## src/rtl/i2c_target.sv

```systemverilog
// I2C target: 7-bit address match, fixed 16-bit write (RX_DATA) and read (TX_DATA) transfers.
// Define I2C_TARGET_SYNC_EN to pass SCL/SDA_IN through 2-flop synchronizers (+2 clk latency).
module i2c_target #(
    parameter logic [6:0] TARGET_ADDR = 7'h2A
) (
    input  logic        clk,
    input  logic        RESET,
    input  logic        SCL,
    input  logic        SDA_IN,
    output logic        SDA_OUT,
    output logic        SDA_OE,
    input  logic [15:0] TX_DATA,
    output logic [15:0] RX_DATA,
    output logic        RX_VALID,
    output logic        BUSY
);
    typedef enum logic [2:0] {
        IDLE,
        ADDR,
        ADDR_ACK,
        WR_BYTE,
        WR_ACK,
        RD_BYTE,
        RD_ACK,
        WAIT_STOP
    } state_t;

    logic scl_cur;
    logic sda_cur;

`ifdef I2C_TARGET_SYNC_EN
    logic [1:0] scl_sync_reg;
    logic [1:0] sda_sync_reg;

    always_ff @(posedge clk) begin
        if (RESET) begin
            scl_sync_reg <= 2'b11;
            sda_sync_reg <= 2'b11;
        end else begin
            scl_sync_reg <= {scl_sync_reg[0], SCL};
            sda_sync_reg <= {sda_sync_reg[0], SDA_IN};
        end
    end

    assign scl_cur = scl_sync_reg[1];
    assign sda_cur = sda_sync_reg[1];
`else
    assign scl_cur = SCL;
    assign sda_cur = SDA_IN;
`endif

    logic scl_prev_reg;
    logic sda_prev_reg;

    // Prev flops reset to the idle-bus level so leaving reset never fakes an edge.
    always_ff @(posedge clk) begin
        if (RESET) begin
            scl_prev_reg <= 1'b1;
            sda_prev_reg <= 1'b1;
        end else begin
            scl_prev_reg <= scl_cur;
            sda_prev_reg <= sda_cur;
        end
    end

    logic scl_rise;
    logic scl_fall;
    logic start_det;
    logic stop_det;

    assign scl_rise  = scl_cur & ~scl_prev_reg;
    assign scl_fall  = ~scl_cur & scl_prev_reg;
    assign start_det = scl_cur & scl_prev_reg & sda_prev_reg & ~sda_cur;
    assign stop_det  = scl_cur & scl_prev_reg & ~sda_prev_reg & sda_cur;

    state_t      state_reg;
    logic [2:0]  bit_cnt_reg;
    logic        bit9_reg;
    logic        byte_idx_reg;
    logic [15:0] shift_reg;
    logic        rnw_reg;
    logic        ack_reg;
    logic        sda_out_reg;
    logic        sda_oe_reg;
    logic [15:0] rx_data_reg;
    logic        rx_valid_reg;
    logic        busy_reg;

    always_ff @(posedge clk) begin
        if (RESET) begin
            state_reg    <= IDLE;
            bit_cnt_reg  <= 3'd0;
            bit9_reg     <= 1'b0;
            byte_idx_reg <= 1'b0;
            shift_reg    <= 16'h0000;
            rnw_reg      <= 1'b0;
            ack_reg      <= 1'b1;
            sda_out_reg  <= 1'b1;
            sda_oe_reg   <= 1'b0;
            rx_data_reg  <= 16'h0000;
            rx_valid_reg <= 1'b0;
            busy_reg     <= 1'b0;
        end else begin
            rx_valid_reg <= 1'b0;
            if (start_det) begin
                state_reg    <= ADDR;
                bit_cnt_reg  <= 3'd0;
                bit9_reg     <= 1'b0;
                byte_idx_reg <= 1'b0;
                sda_oe_reg   <= 1'b0;
                sda_out_reg  <= 1'b1;
                busy_reg     <= 1'b0;
            end else if (stop_det) begin
                state_reg    <= IDLE;
                bit_cnt_reg  <= 3'd0;
                bit9_reg     <= 1'b0;
                sda_oe_reg   <= 1'b0;
                sda_out_reg  <= 1'b1;
                busy_reg     <= 1'b0;
            end else begin
                // Count data bits on rising edges; bit9_reg marks the 8th bit seen.
                if (scl_rise && !bit9_reg &&
                    (state_reg == ADDR || state_reg == WR_BYTE || state_reg == RD_BYTE)) begin
                    bit_cnt_reg <= bit_cnt_reg + 3'd1;
                    if (bit_cnt_reg == 3'd7) begin
                        bit9_reg <= 1'b1;
                    end
                    if (state_reg != RD_BYTE) begin
                        shift_reg <= {shift_reg[14:0], sda_cur};
                    end
                end
                if (scl_rise && state_reg == RD_ACK) begin
                    ack_reg <= sda_cur;
                end
                if (scl_fall) begin
                    case (state_reg)
                        ADDR: begin
                            if (bit9_reg) begin
                                bit9_reg <= 1'b0;
                                if (shift_reg[7:1] == TARGET_ADDR) begin
                                    state_reg   <= ADDR_ACK;
                                    rnw_reg     <= shift_reg[0];
                                    sda_oe_reg  <= 1'b1;
                                    sda_out_reg <= 1'b0;
                                    busy_reg    <= 1'b1;
                                end else begin
                                    state_reg <= WAIT_STOP;
                                end
                            end
                        end
                        ADDR_ACK: begin
                            byte_idx_reg <= 1'b0;
                            if (rnw_reg) begin
                                shift_reg   <= TX_DATA;
                                sda_out_reg <= TX_DATA[15];
                                sda_oe_reg  <= 1'b1;
                                state_reg   <= RD_BYTE;
                            end else begin
                                sda_oe_reg  <= 1'b0;
                                sda_out_reg <= 1'b1;
                                state_reg   <= WR_BYTE;
                            end
                        end
                        WR_BYTE: begin
                            if (bit9_reg) begin
                                bit9_reg    <= 1'b0;
                                sda_oe_reg  <= 1'b1;
                                sda_out_reg <= 1'b0;
                                state_reg   <= WR_ACK;
                            end
                        end
                        WR_ACK: begin
                            sda_oe_reg  <= 1'b0;
                            sda_out_reg <= 1'b1;
                            if (!byte_idx_reg) begin
                                byte_idx_reg <= 1'b1;
                                state_reg    <= WR_BYTE;
                            end else begin
                                rx_data_reg  <= shift_reg;
                                rx_valid_reg <= 1'b1;
                                state_reg    <= WAIT_STOP;
                            end
                        end
                        RD_BYTE: begin
                            if (bit9_reg) begin
                                bit9_reg    <= 1'b0;
                                sda_oe_reg  <= 1'b0;
                                sda_out_reg <= 1'b1;
                                state_reg   <= RD_ACK;
                            end else begin
                                sda_out_reg <= shift_reg[14];
                                shift_reg   <= {shift_reg[14:0], 1'b0};
                            end
                        end
                        RD_ACK: begin
                            // Only an ACK after the first byte continues; anything else parks.
                            if (!ack_reg && !byte_idx_reg) begin
                                byte_idx_reg <= 1'b1;
                                sda_out_reg  <= shift_reg[14];
                                shift_reg    <= {shift_reg[14:0], 1'b0};
                                sda_oe_reg   <= 1'b1;
                                state_reg    <= RD_BYTE;
                            end else begin
                                state_reg <= WAIT_STOP;
                            end
                        end
                        default: ;
                    endcase
                end
            end
        end
    end

    assign SDA_OUT  = sda_out_reg;
    assign SDA_OE   = sda_oe_reg;
    assign RX_DATA  = rx_data_reg;
    assign RX_VALID = rx_valid_reg;
    assign BUSY     = busy_reg;

endmodule

```

## config.mk

```make
export PLATFORM = asap7
export DESIGN_NAME = i2c_target
export DESIGN_NICKNAME = d
export VERILOG_FILES = /design/src/rtl/i2c_target.sv
export SDC_FILE = /design/constraint.sdc
export NUM_CORES = 1
export LEC_CHECK = 0
export BUFFER_PORTS_ARGS = -buffer_cell BUFx2_ASAP7_75t_R
export CAP_MARGIN = 10
export CORE_MARGIN = 1.2
export CORE_UTILIZATION = 35
export CORNER = BC
export DETAILED_ROUTE_END_ITERATION = 8
export PLACE_DENSITY = 0.62
export SYNTH_ARGS = -nofsm -noshare
export SYNTH_HDL_FRONTEND = slang
export SYNTH_SLANG_ARGS = --single-unit
```

## constraint.sdc

```tcl
# times in ps, capacitances in fF
create_clock -name clk -period 230 [get_ports clk]
set_input_delay 57.5 -clock clk [delete_from_list [all_inputs] [get_ports clk]]
set_output_delay 57.5 -clock clk [all_outputs]
set_load 10 [all_outputs]
```

# After elaboration in Yosys (flattened, before gate mapping)
# Cells that the tools add are included.
# W data, S select, Z words.
dict set report word_totals {
  output_inout_bits 20
  word_cells 113
  inputBits 20
  regBits 48
}
dict set report op_classes {
  bitwise_logic 15
  n_eq_ne 17
  muxes 38
  add_sub_neg 1
  reduce_logical 27
}
# cell n
set op_table {}
lappend op_table {{$mux W16} 6}
lappend op_table {{$pmux W16 S3} 1}
lappend op_table {{$mux W1} 20}
lappend op_table {{$mux W3} 6}
lappend op_table {{$pmux W3 S6} 1}
lappend op_table {{$reduce_and A5 Y1} 3}
lappend op_table {{$eq A3 B3 Y1 const B} 4}
lappend op_table {{$ne A4 B4 Y1 const B} 3}
lappend op_table {{$pmux W1 S6} 2}
lappend op_table {{$reduce_and A6 Y1} 2}
lappend op_table {{$not A1 Y1} 8}
lappend op_table {{$reduce_and A4 Y1} 2}
lappend op_table {{$reduce_bool A8 Y1} 1}
lappend op_table {{$and A1 B1 Y1} 7}
lappend op_table {{$eq A7 B6 Y1 const B} 1}
lappend op_table {{$reduce_and A7 Y1} 1}
lappend op_table {{$eq A3 B2 Y1 const B} 2}
lappend op_table {{$ne A2 B2 Y1 const B} 3}
lappend op_table {{$reduce_bool A3 Y1} 2}
lappend op_table {{$reduce_bool A6 Y1} 1}
lappend op_table {{$reduce_or A3 Y1} 2}
lappend op_table {{$reduce_or A5 Y1} 1}
lappend op_table {{$logic_and A1 B1 Y1} 4}
lappend op_table {{$ne A2 B1 Y1 const B} 2}
lappend op_table {{other kinds (10)} 13}

# Depth between registers and ports, before layout
# Gate-level depths: netlist (run 1).
dict set report logic_depth {
  depth_word 8
  ltp_mapped 8
  mapped_depth_nobuf 5
}

# Worst setup path after synthesis (run 1)
# OpenSTA, ideal clock, no wires.
dict set report synth_timing {
  path_type {register -> register}
  from {register state_reg[1]}
  to {register sda_oe_reg, in the netlist SDA_OE}
  required_time_ps 214.9
  setup_slack_ps 43.0
  n_path_buf 1
  t_arrival_ps 171.9
  path_stages_with_launch 7
  setup_ps 15.1
  period_less_slack_ps 187.0
  path_cell_list {DFFHQNx1 -> BUFx2 -> AND2x2 -> NAND2x1 -> AO21x1 -> AND5x1 -> AO21x1}
}
dict set report synth_via {
  elab_chain_len 3
  word_cells_on_any_way 14
  cone_classes {11 x eq/ne; 1 x mux; 2 x reduce/logical}
}
# element line
set synth_lines {}
lappend synth_lines {{from (decl)} 76} ;# state_t state_reg;
lappend synth_lines {{from (signal assigned)} 91} ;# state_reg <= IDLE;
lappend synth_lines {{from (signal assigned)} 106} ;# state_reg <= ADDR;
lappend synth_lines {{from (signal assigned)} 114} ;# state_reg <= IDLE;
lappend synth_lines {{$eq A3 B1 Y1 (tied with other cells)} 136} ;# case (state_reg)
lappend synth_lines {{$reduce_bool A6 Y1 (no source line) (tied with other cells)} --}
lappend synth_lines {{$reduce_and A7 Y1 (no source line)} --}
lappend synth_lines {{to (signal assigned)} 143} ;# sda_oe_reg <= 1'b1;
lappend synth_lines {{to (signal assigned)} 156} ;# sda_oe_reg <= 1'b1;
lappend synth_lines {{to (signal assigned)} 159} ;# sda_oe_reg <= 1'b0;
lappend synth_lines {{to (decl)} 84} ;# logic sda_oe_reg;
# Parallel ways exist; a longest one is shown, timed or not.
# A chain may end at the register's enable or synchronous reset.

# Worst setup path in the final report (run 1)
dict set report layout_timing {
  from {register scl_prev_reg}
  to {register shift_reg[2]}
}
dict set report layout_via {
  elab_chain_len 8
  word_cells_on_any_way 19
  cone_classes {6 x mux; 10 x bitwise; 3 x reduce/logical}
}
# element line
set layout_lines {}
lappend layout_lines {{from (decl)} 52} ;# logic scl_prev_reg;
lappend layout_lines {{from (signal assigned)} 61} ;# scl_prev_reg <= scl_cur;
lappend layout_lines {{$not A1 Y1} 71} ;# assign scl_rise = scl_cur & ~scl_prev_reg;
lappend layout_lines {{$and A1 B1 Y1} 71}
lappend layout_lines {{$logic_and A1 B1 Y1 (2 in series)} 122} ;# if (scl_rise && !bit9_reg &&
lappend layout_lines {{$mux W16} 122}
lappend layout_lines {{$mux W16, on equally long branches} {197, 153, 185}}
lappend layout_lines {{$pmux W16 S3} 136}
lappend layout_lines {{$mux W16} 135} ;# if (scl_fall) begin
lappend layout_lines {{to (signal assigned)} 129} ;# shift_reg <= {shift_reg[14:0], sda_cur};
lappend layout_lines {{to (signal assigned)} 192} ;# shift_reg <= {shift_reg[14:0], 1'b0};
lappend layout_lines {{to (signal assigned)} 200} ;# shift_reg <= {shift_reg[14:0], 1'b0};
lappend layout_lines {{to (decl)} 80} ;# logic [15:0] shift_reg;
# Parallel ways exist; a longest one is shown, timed or not.

==> flow_summary.yaml, run 1 <==
worst_setup_path:
  cp-end-kind: "register"
  r2r_start: "scl_prev_reg"
  critPathKind: "reg -> reg"
  crit_path_start_kind: "register"
  timing.rr.end: "shift_reg[2]"
  crit_fanout: 9
  reg2reg_slack_ps: 27
  worstRegToRegCells: 5
  required_ps: 261
  critPathArrivalTime_ps: 234
power_and_ir_drop:
  power_uw: 719
  pwr-share-comb_pct: 17.3
  switching_share_pct: 27.0
  clkPwrFrac_pct: 34.1
  netSwitchingPower_uw: 194
  p_per_area_nw_per_um2: 14900
  p_leak_uw: 0.0308
  ir_worst_vdd_mv: 6.13
  p_seq_share_pct: 48.6
  p_int_uw: 525
finish:
  synthToLayoutAreaGrowth_pct: 11.3
  finalInstanceArea_um2: 48.3
  final_layout_size_suffix_gt1_share_pct: 38.5
  fillCellCount: 581
  diodes: 0
  fin_nets: 381
drt:
  vias: 3179
  wl_per_cell_um: 2.03
  postRouteWirelength_um: 894
  drc_errors: 0
  viasPerCell: 7.21
  detail-route-antenna-nets: 0
  dr.first_iter.drc_count: 164
  first_pass_iters: 4
synthesis:
  synth_area_leaders: "DFFHQNx1 32%, OA211x2 10%, NAND2x1 8.7%, AOI221x1 7.1%, AO221x1 5.4%"
  synth.distinct_cells: 35
  synth_simple_gate_area_share_pct: 25.1
  postSynthAreaPerCell_um2: 0.132
  synth_nets: 349
  synth_comb_area_leader: "compound AO/OA/AOI/OAI gates"
  yosysSeqAreaShare_pct: 32.3
  synth_top_cell_by_area: "DFFHQNx1"
  synth_seq_cells: 48
  synth-compound-area-share_pct: 32.1
  synth_xor_area_share_pct: 0.739
  synth.top_cell.area_share_pct: 32.3
  syn_area_um2: 43.4
  async_reset_ff_share_pct: 0
  synthAdderAreaFrac_pct: 0
  yosysWarnings: 1
  synth_ff_type: "DFFHQNx1"
  syn_inst: 329
place:
  gp_congestion: 0.514
  place_hpwl_um: 647
  port_buffers: 39
  postPlaceCellArea_um2: 47.1
global_routing:
  grt_usage_pct: 5.99
  grt_pass1_vias: 2918
  grt_max_degree: 34
  grt_pass1_wl_um: 1430
  grt_overflow: 0
clocking:
  cts_num_sinks: 48
  htree_levels: 2
  cts_root_buf: "BUFx4"
  clk_pin_slew_ps: 21
  cts_hold_buffers: 0
  cts-buffers-inserted: 5
  clk_latency_ps: 44
  cts_tree: "built"
  cts_setup_buffers: 0
  cts_max_path_buffers: 2
  ctsResizeCount: 0
floorplan:
  initial_core_util_pct: 36.3
  die_x_um: 13.5
  io_pins: 40
  die_y_um: 13.5
  die_area_um2: 183
  fp-row-count: 40
  core_area_um2: 120
run:
  maxCapViolations: 0
sta:
  final-setup-viol-count: 0
  slew_viol_final: 0
  slew_headroom_pct: 75.7
  fin_skew_ps: 2.85
  fin_tns_setup_ps: 0
  max_slew.worst_pin.slew_ps: 77.6
  fin_crit_ps: 203
  hold_viol_final: 0
  fmaxAchievable_mhz: 4930
  fin_crit_sh_pct: 88.1
  rsz0062_at_grt: "false"
min_path:
  whs_path_depth: 3
  hp-start: "TX_DATA[0]"
  min_to: "shift_reg[0]"
  worstHoldPathType: "in -> reg"
status:
  status: "finished clean"
## area by class of cell
type,count,area [um2],share of cell area (%)
multi-input combinational,221,25.1,52.0
sequential,48,14.0,29.0
timing repair buffer,51,4.07,8.42
tap,80,2.33,4.83
inverter,34,1.60,3.32
clock buffer,7,1.18,2.45
## critical path, stage by stage (launching register included)
cell and delay [ps]:
DFFHQNx1 61, NAND2x1 18, OR4x1 45, BUFx3 26
AO221x1 23, AOI221x1 11
## power groups by stage
stage | clock network [uW] | registers (uW) | logic, uW
floorplan | 0 | 359 | 108
global placement | 0 | 362 | 124
detailed placement | 0 | 362 | 124
CTS | 248 | 350 | 124
global route | 257 | 351 | 130
finish | 245 | 349 | 124
## Yosys cell counts (all sizes together) (7+ instances only)
cell,number
DFFHQN,48
NAND2,43
OA211,38
INV,34
AND2,27
BUF,26
AO221,16
AOI221,15
AND3,9
AO21,9
OAI21,8
OR3,8
AOI21,7
NOR2,7
## cell families after synthesis
logic type | count (synthesis)
compound gates | 103
simple gates | 116
xor+xnor | 2
buf+inv | 60
flops | 48
## worst max path at each step
stage | from | to | slack (ps)
6_report | scl_prev_reg | shift_reg[2] | 27
5_1_grt | scl_prev_reg | shift_reg[7] | 22
4_1_cts | scl_prev_reg | shift_reg[1] | 31
3_5_place_dp | SCL | shift_reg[4] | 20
3_3_place_gp | SCL | shift_reg[5] | 23
2_1_floorplan | state_reg[1] | SDA_OE | 43
## stage by stage
stage,cells,worst slack [ps],hold WS [ps],util (%)
after floorplan,329,43.0,35.2,-
after global placement,434,22.7,36.6,39.4
after detailed placement,434,20.5,36.7,39.4
after CTS,441,31.0,28.4,40.4
after global routing,441,21.7,28.3,40.4
final,441,27.4,29.4,40.4
## layout by cell type (no fill, tap or decap), types with 2 or more instances in the layout
master,count
AO221x1,16
OA31x2,2
AND2x2,25
AOI21x1,7
INVx2,2
DFFHQNx1,48
INVx4,2
INVx1,30
OR4x1,6
AND4x1,4
AOI211x1,2
NOR3x1,2
NAND2x1,43
BUFx4,5
OAI21x1,8
AO22x1,2
AND5x1,3
OA211x2,38
AND2x4,2
BUFx2,39
OA21x2,2
AOI221x1,15
OR2x2,5
BUFx3,9
AO21x1,9
OR3x1,8
NOR2x1,7
XOR2x2,2
BUFx6f,3
AND3x1,9
## metal layers
| layer | part of all wire (%) | routed length [um] | track usage (%) |
|---|---|---|---|
| M2 | 41 | 367 | 14.2 |
| M3 | 48 | 426 | 11.7 |
| M4 | 7.8 | 70 | 1.64 |
| M5 | 3.4 | 30 | 1.64 |
| M6 | 0 | 0 | 0 |
| M7 | 0 | 0 | 0 |
(Power assumes the default switching activity.)
==> inputs of run 2 (changes only) <==
--- a/config.mk
+++ b/config.mk
@@ -12,4 +12,5 @@
 export CORNER = BC
 export DETAILED_ROUTE_END_ITERATION = 8
+export GPL_ROUTABILITY_DRIVEN = 0
 export PLACE_DENSITY = 0.62
 export SYNTH_ARGS = -nofsm -noshare
==> constraint.sdc (replaced) <==
# times in ps, capacitances in fF
create_clock -name clk -period 230 [get_ports clk]
set_input_delay 11.5 -clock clk [delete_from_list [all_inputs] [get_ports clk]]
set_output_delay 11.5 -clock clk [all_outputs]
set_load 10 [all_outputs]
==> flow_summary.yaml, run 2 (synthesis results as in run 1) <==
floorplan:
  core_area_um2: 120
  fp-row-count: 40
  io_pins: 40
  die_area_um2: 183
  initial_core_util_pct: 36.3
  die_y_um: 13.5
  die_x_um: 13.5
drt:
  m2Wirelength_um: 337
  routed-wl-m4_um: 76
  dr.first_iter.drc_count: 70
  route.m3.wl_um: 430
  detail-route-antenna-nets: 0
  wl_per_cell_um: 1.92
  first_pass_iters: 4
  vias: 3244
  drc_errors: 0
  postRouteWirelength_um: 870
  viasPerCell: 7.15
  top_layer: "M5"
sta:
  slew_viol_final: 0
  slew_headroom_pct: 77.6
  hold_viol_final: 4
  hold_slack_ps: -2.49
  layout_setup_ws_ps: 21.2
  fin_crit_sh_pct: 90.8
  fin_skew_ps: 3.14
  fin_tns_setup_ps: 0
  fmaxAchievable_mhz: 4790
  fin_crit_ps: 209
  rsz0062_at_grt: "false"
  final-setup-viol-count: 0
  max_slew.worst_pin.slew_ps: 71.8
clocking:
  cts_tree: "built"
  cts-buffers-inserted: 5
  cts_max_path_buffers: 2
  htree_levels: 2
  clk_latency_ps: 45
  cts_root_buf: "BUFx4"
  clk_pin_slew_ps: 23
  cts_num_sinks: 48
  ctsResizeCount: 0
place:
  place_hpwl_um: 631
  preCtsSetupSlack_ps: 19.8
  port_buffers: 39
  place_inst: 436
finish:
  final_layout_size_suffix_gt1_share_pct: 40.6
  diodes: 0
  fillCellCount: 614
  regArea_um2: 14.0
  fin_nets: 393
  final_common_cell: "BUFx2"
  synthToLayoutAreaGrowth_pct: 13.0
  fin_cells: 454
  layout_common_cells: "49 x BUFx2, 48 x DFFHQNx1, 43 x NAND2x1"
  multiInputGateArea_um2: 25.1
global_routing:
  grt_pass1_wl_um: 1390
  grt_usage_pct: 5.75
  grt_max_degree: 34
  grt_pass1_vias: 2942
  grt_overflow: 0
min_path:
  whs_path_depth: 3
  hp-start: "RESET"
  min_to: "rnw_reg"
  worstHoldPathType: "in -> reg"
worst_setup_path:
  reg2reg_slack_ps: 21
  cp-end-kind: "register"
  crit_fanout: 16
  critPathArrivalTime_ps: 250
  critPathKind: "reg -> reg"
  crit_path_start_kind: "register"
  r2r_start: "state_reg[2]"
  required_ps: 271
  timing.rr.end: "shift_reg[7]"
  worstRegToRegCells: 5
status:
  status: "finished, violations left"
  violations: "hold timing"
power_and_ir_drop:
  power_uw: 713
  ir_worst_vdd_mv: 5.46
  p_per_area_nw_per_um2: 14600
  p_leak_uw: 0.0312
run:
  maxCapViolations: 0
==> run 2: metal layers <==
| metal | vias to the layer above | GRT usage (%) |
|---|---|---|
| M4 | 28 | 1.38 |
| M2 | 1737 | 13.2 |
| M6 | 0 | 0 |
| M3 | 200 | 11.9 |
| M1 | 1279 | - |
| M5 | 0 | 1.33 |
| M7 | - | 0 |
==> run 2: worst max-delay path, cell delays in order (launching register included) <==
cell      delay, ps
DFFHQNx1         65
BUFx3            29
OR4x1            30
AOI22x1          37
AO221x1          31
AOI221x1         11
==> run 2: cell type report <==
cell class / instances / area share, %
repair buffers: 63 / 9.90
well taps: 80 / 4.76
clock inverters: 2 / 0.387
clock buffers: 6 / 1.93
inverters: 34 / 3.27
flip-flops and latches: 48 / 28.5
multi-input cells: 221 / 51.2
==> run 2: worst max path at each step <==
| stage | start | end | slack (ps) | cells past startpoint |
|---|---|---|---|---|
| floorplan | state_reg[1] | SDA_OE | 43 | 6 |
| global placement | state_reg[2] | shift_reg[6] | 21 | 5 |
| detailed placement | state_reg[2] | shift_reg[5] | 20 | 5 |
| CTS | state_reg[2] | shift_reg[5] | 23 | 5 |
| global route | state_reg[2] | shift_reg[2] | 13 | 5 |
| finish | state_reg[2] | shift_reg[7] | 21 | 5 |
==> run 2: repair_timing <==
action | in CTS | in global routing
hold endpoints to repair | 6 | 1
hold buffers | 9 | 1
setup buffers | 0 | 0
==> run 2: power by group <==
group          total, uW  internal [uW]  leakage (uW)  switching (uW)
clock network        236            117      0.000984             119
registers            349            330       0.00774            19.1
logic                128           57.8        0.0224            70.0
==> run 2: per-stage QoR <==
stage,util [%],cell area (um2)
floorplan,-,43.4
global placement,39.5,47.2
detailed placement,39.5,47.2
CTS,41.0,49.0
global route,41.0,49.0
finish,41.0,49.0
==> inputs of run 3 (changes only) <==
- SETUP_SLACK_MARGIN: not set -> 50.0
==> flow_summary.yaml, run 3 (synthesis results as in run 1) <==
drt:
  first_pass_iters: 4
  drc_errors: 0
  viasPerCell: 7.12
  wl_per_cell_um: 2.08
  detail-route-antenna-nets: 0
  dr.first_iter.drc_count: 91
  postRouteWirelength_um: 992
  vias: 3402
worst_setup_path:
  required_ps: 262
  cp-end-kind: "register"
  critPathArrivalTime_ps: 211
  critPathKind: "reg -> reg"
  crit_family: "flip-flops"
  timing.critical_path.slowest_stage_cell: "DFFHQNx2"
  path_cells: "BUFx6f, OR3x2, BUFx6f, OA211x2, AOI221x1"
  crit_top_cell: "BUFx6f"
  crit_fanout: 14
  slowest_delay_ps: 56
  crit_path_start_kind: "register"
  critPathBufInv: 2
global_routing:
  grt_pass1_vias: 3135
  gr-usage-m2_pct: 14.3
  grt_overflow: 0
  top_usage_layer: "M2"
  grt_util_m3_pct: 13.2
  grt_max_degree: 34
  grt_usage_pct: 6.38
  grt_pass1_wl_um: 1520
  use_m4_pct: 1.95
finish:
  final_common_cell: "BUFx2"
  fillCellCount: 601
  synthToLayoutAreaGrowth_pct: 20.8
  diodes: 0
  layout_common_cells: "49 x BUFx2, 45 x DFFHQNx1, 42 x NAND2x1"
  final_util_pct: 43.8
  fin_nets: 417
  final_layout_size_suffix_gt1_share_pct: 46.5
clocking:
  htree_levels: 2
  cts-buffers-inserted: 5
  cts_root_buf: "BUFx4"
  clk_pin_slew_ps: 23
  cts_max_path_buffers: 2
  clk_latency_ps: 45
  cts_num_sinks: 48
  cts_tree: "built"
place:
  port_buffers: 39
  place_hpwl_um: 654
sta:
  slew_headroom_pct: 78.1
  max_slew.worst_pin.slew_ps: 70.2
  rsz0062_at_grt: "true"
  hold_slack_ps: -0.479
  fin_tns_setup_ps: 0
  fmaxAchievable_mhz: 5570
  fin_crit_sh_pct: 78.1
  slew_viol_final: 0
  fin_skew_ps: 3.14
  fin_crit_ps: 180
  hold_viol_final: 3
  final-setup-viol-count: 0
floorplan:
  io_pins: 40
  die_area_um2: 183
  initial_core_util_pct: 36.3
  core_area_um2: 120
  die_x_um: 13.5
  die_y_um: 13.5
  fp-row-count: 40
run:
  maxCapViolations: 0
power_and_ir_drop:
  power_uw: 712
  ir_worst_vdd_mv: 6.24
  p_leak_uw: 0.0361
  p_per_area_nw_per_um2: 13600
status:
  violations: "hold timing"
  status: "finished, violations left"
min_path:
  worstHoldPathType: "in -> reg"
## run 3: final cells by class
type	instances	area [um2]	area share [%]
clock buffer	7	0.860	1.64
multi-input combinational	223	25.8	49.3
timing repair buffer	85	7.63	14.6
clock inverter	1	0.117	0.223
inverter	34	1.60	3.06
tap	80	2.33	4.45
sequential	48	14.0	26.8
## run 3: final timing paths
check,cells after the start,start,end,slack [ps]
max,5,scl_prev_reg,shift_reg[9],50
min,4,TX_DATA[7],shift_reg[7],-0.5
max reg2reg,5,scl_prev_reg,shift_reg[9],50
min reg2reg,1,BUSY,BUSY,37
## run 3: through the flow
step / hold slack, ps / worst slack (ps) / instances / cell area [um2]
2_1_floorplan: 16.4 / 48.1 / 329 / 43.4
3_3_place_gp: 31.5 / 31.7 / 434 / 47.1
3_5_place_dp: 31.0 / 31.0 / 434 / 47.1
4_1_cts: 0.102 / 49.1 / 464 / 50.5
5_1_grt: 0.204 / 46.0 / 478 / 52.4
6_report: -0.479 / 50.4 / 478 / 52.4
## run 3: layer usage
metal / vias to the layer above / wire length (um)
M1: 1334 / -
M2: 1812 / 372
M3: 219 / 488
M4: 37 / 97
M5: 0 / 33
M6: 0 / 0
M7: - / 0
## run 3: worst min-delay path, delay by kind of cell
kind                   cells  cell delay [ps]
AOI/OAI and AO/OA          2               27
buffers and inverters      1               11
and+or+nand+nor            1                7
## run 3: where the power goes
group	leakage [uW]	total, uW	switching [uW]	internal, uW
Combinational	0.0275	149	77.3	71.8
Sequential	0.00786	350	19.4	331
Clock	0.000794	213	116	96.6
Total	0.0361	712	213	499
## run 3: repair_timing
action | in CTS | in global routing
setup endpoints to repair | 36 | 32
cloned | 1 | 3
hold endpoints to repair | 5 | 2
resized for setup | 17 | 12
hold buffers | 7 | 2
pin swaps | 6 | 1
setup buffers | 14 | 9
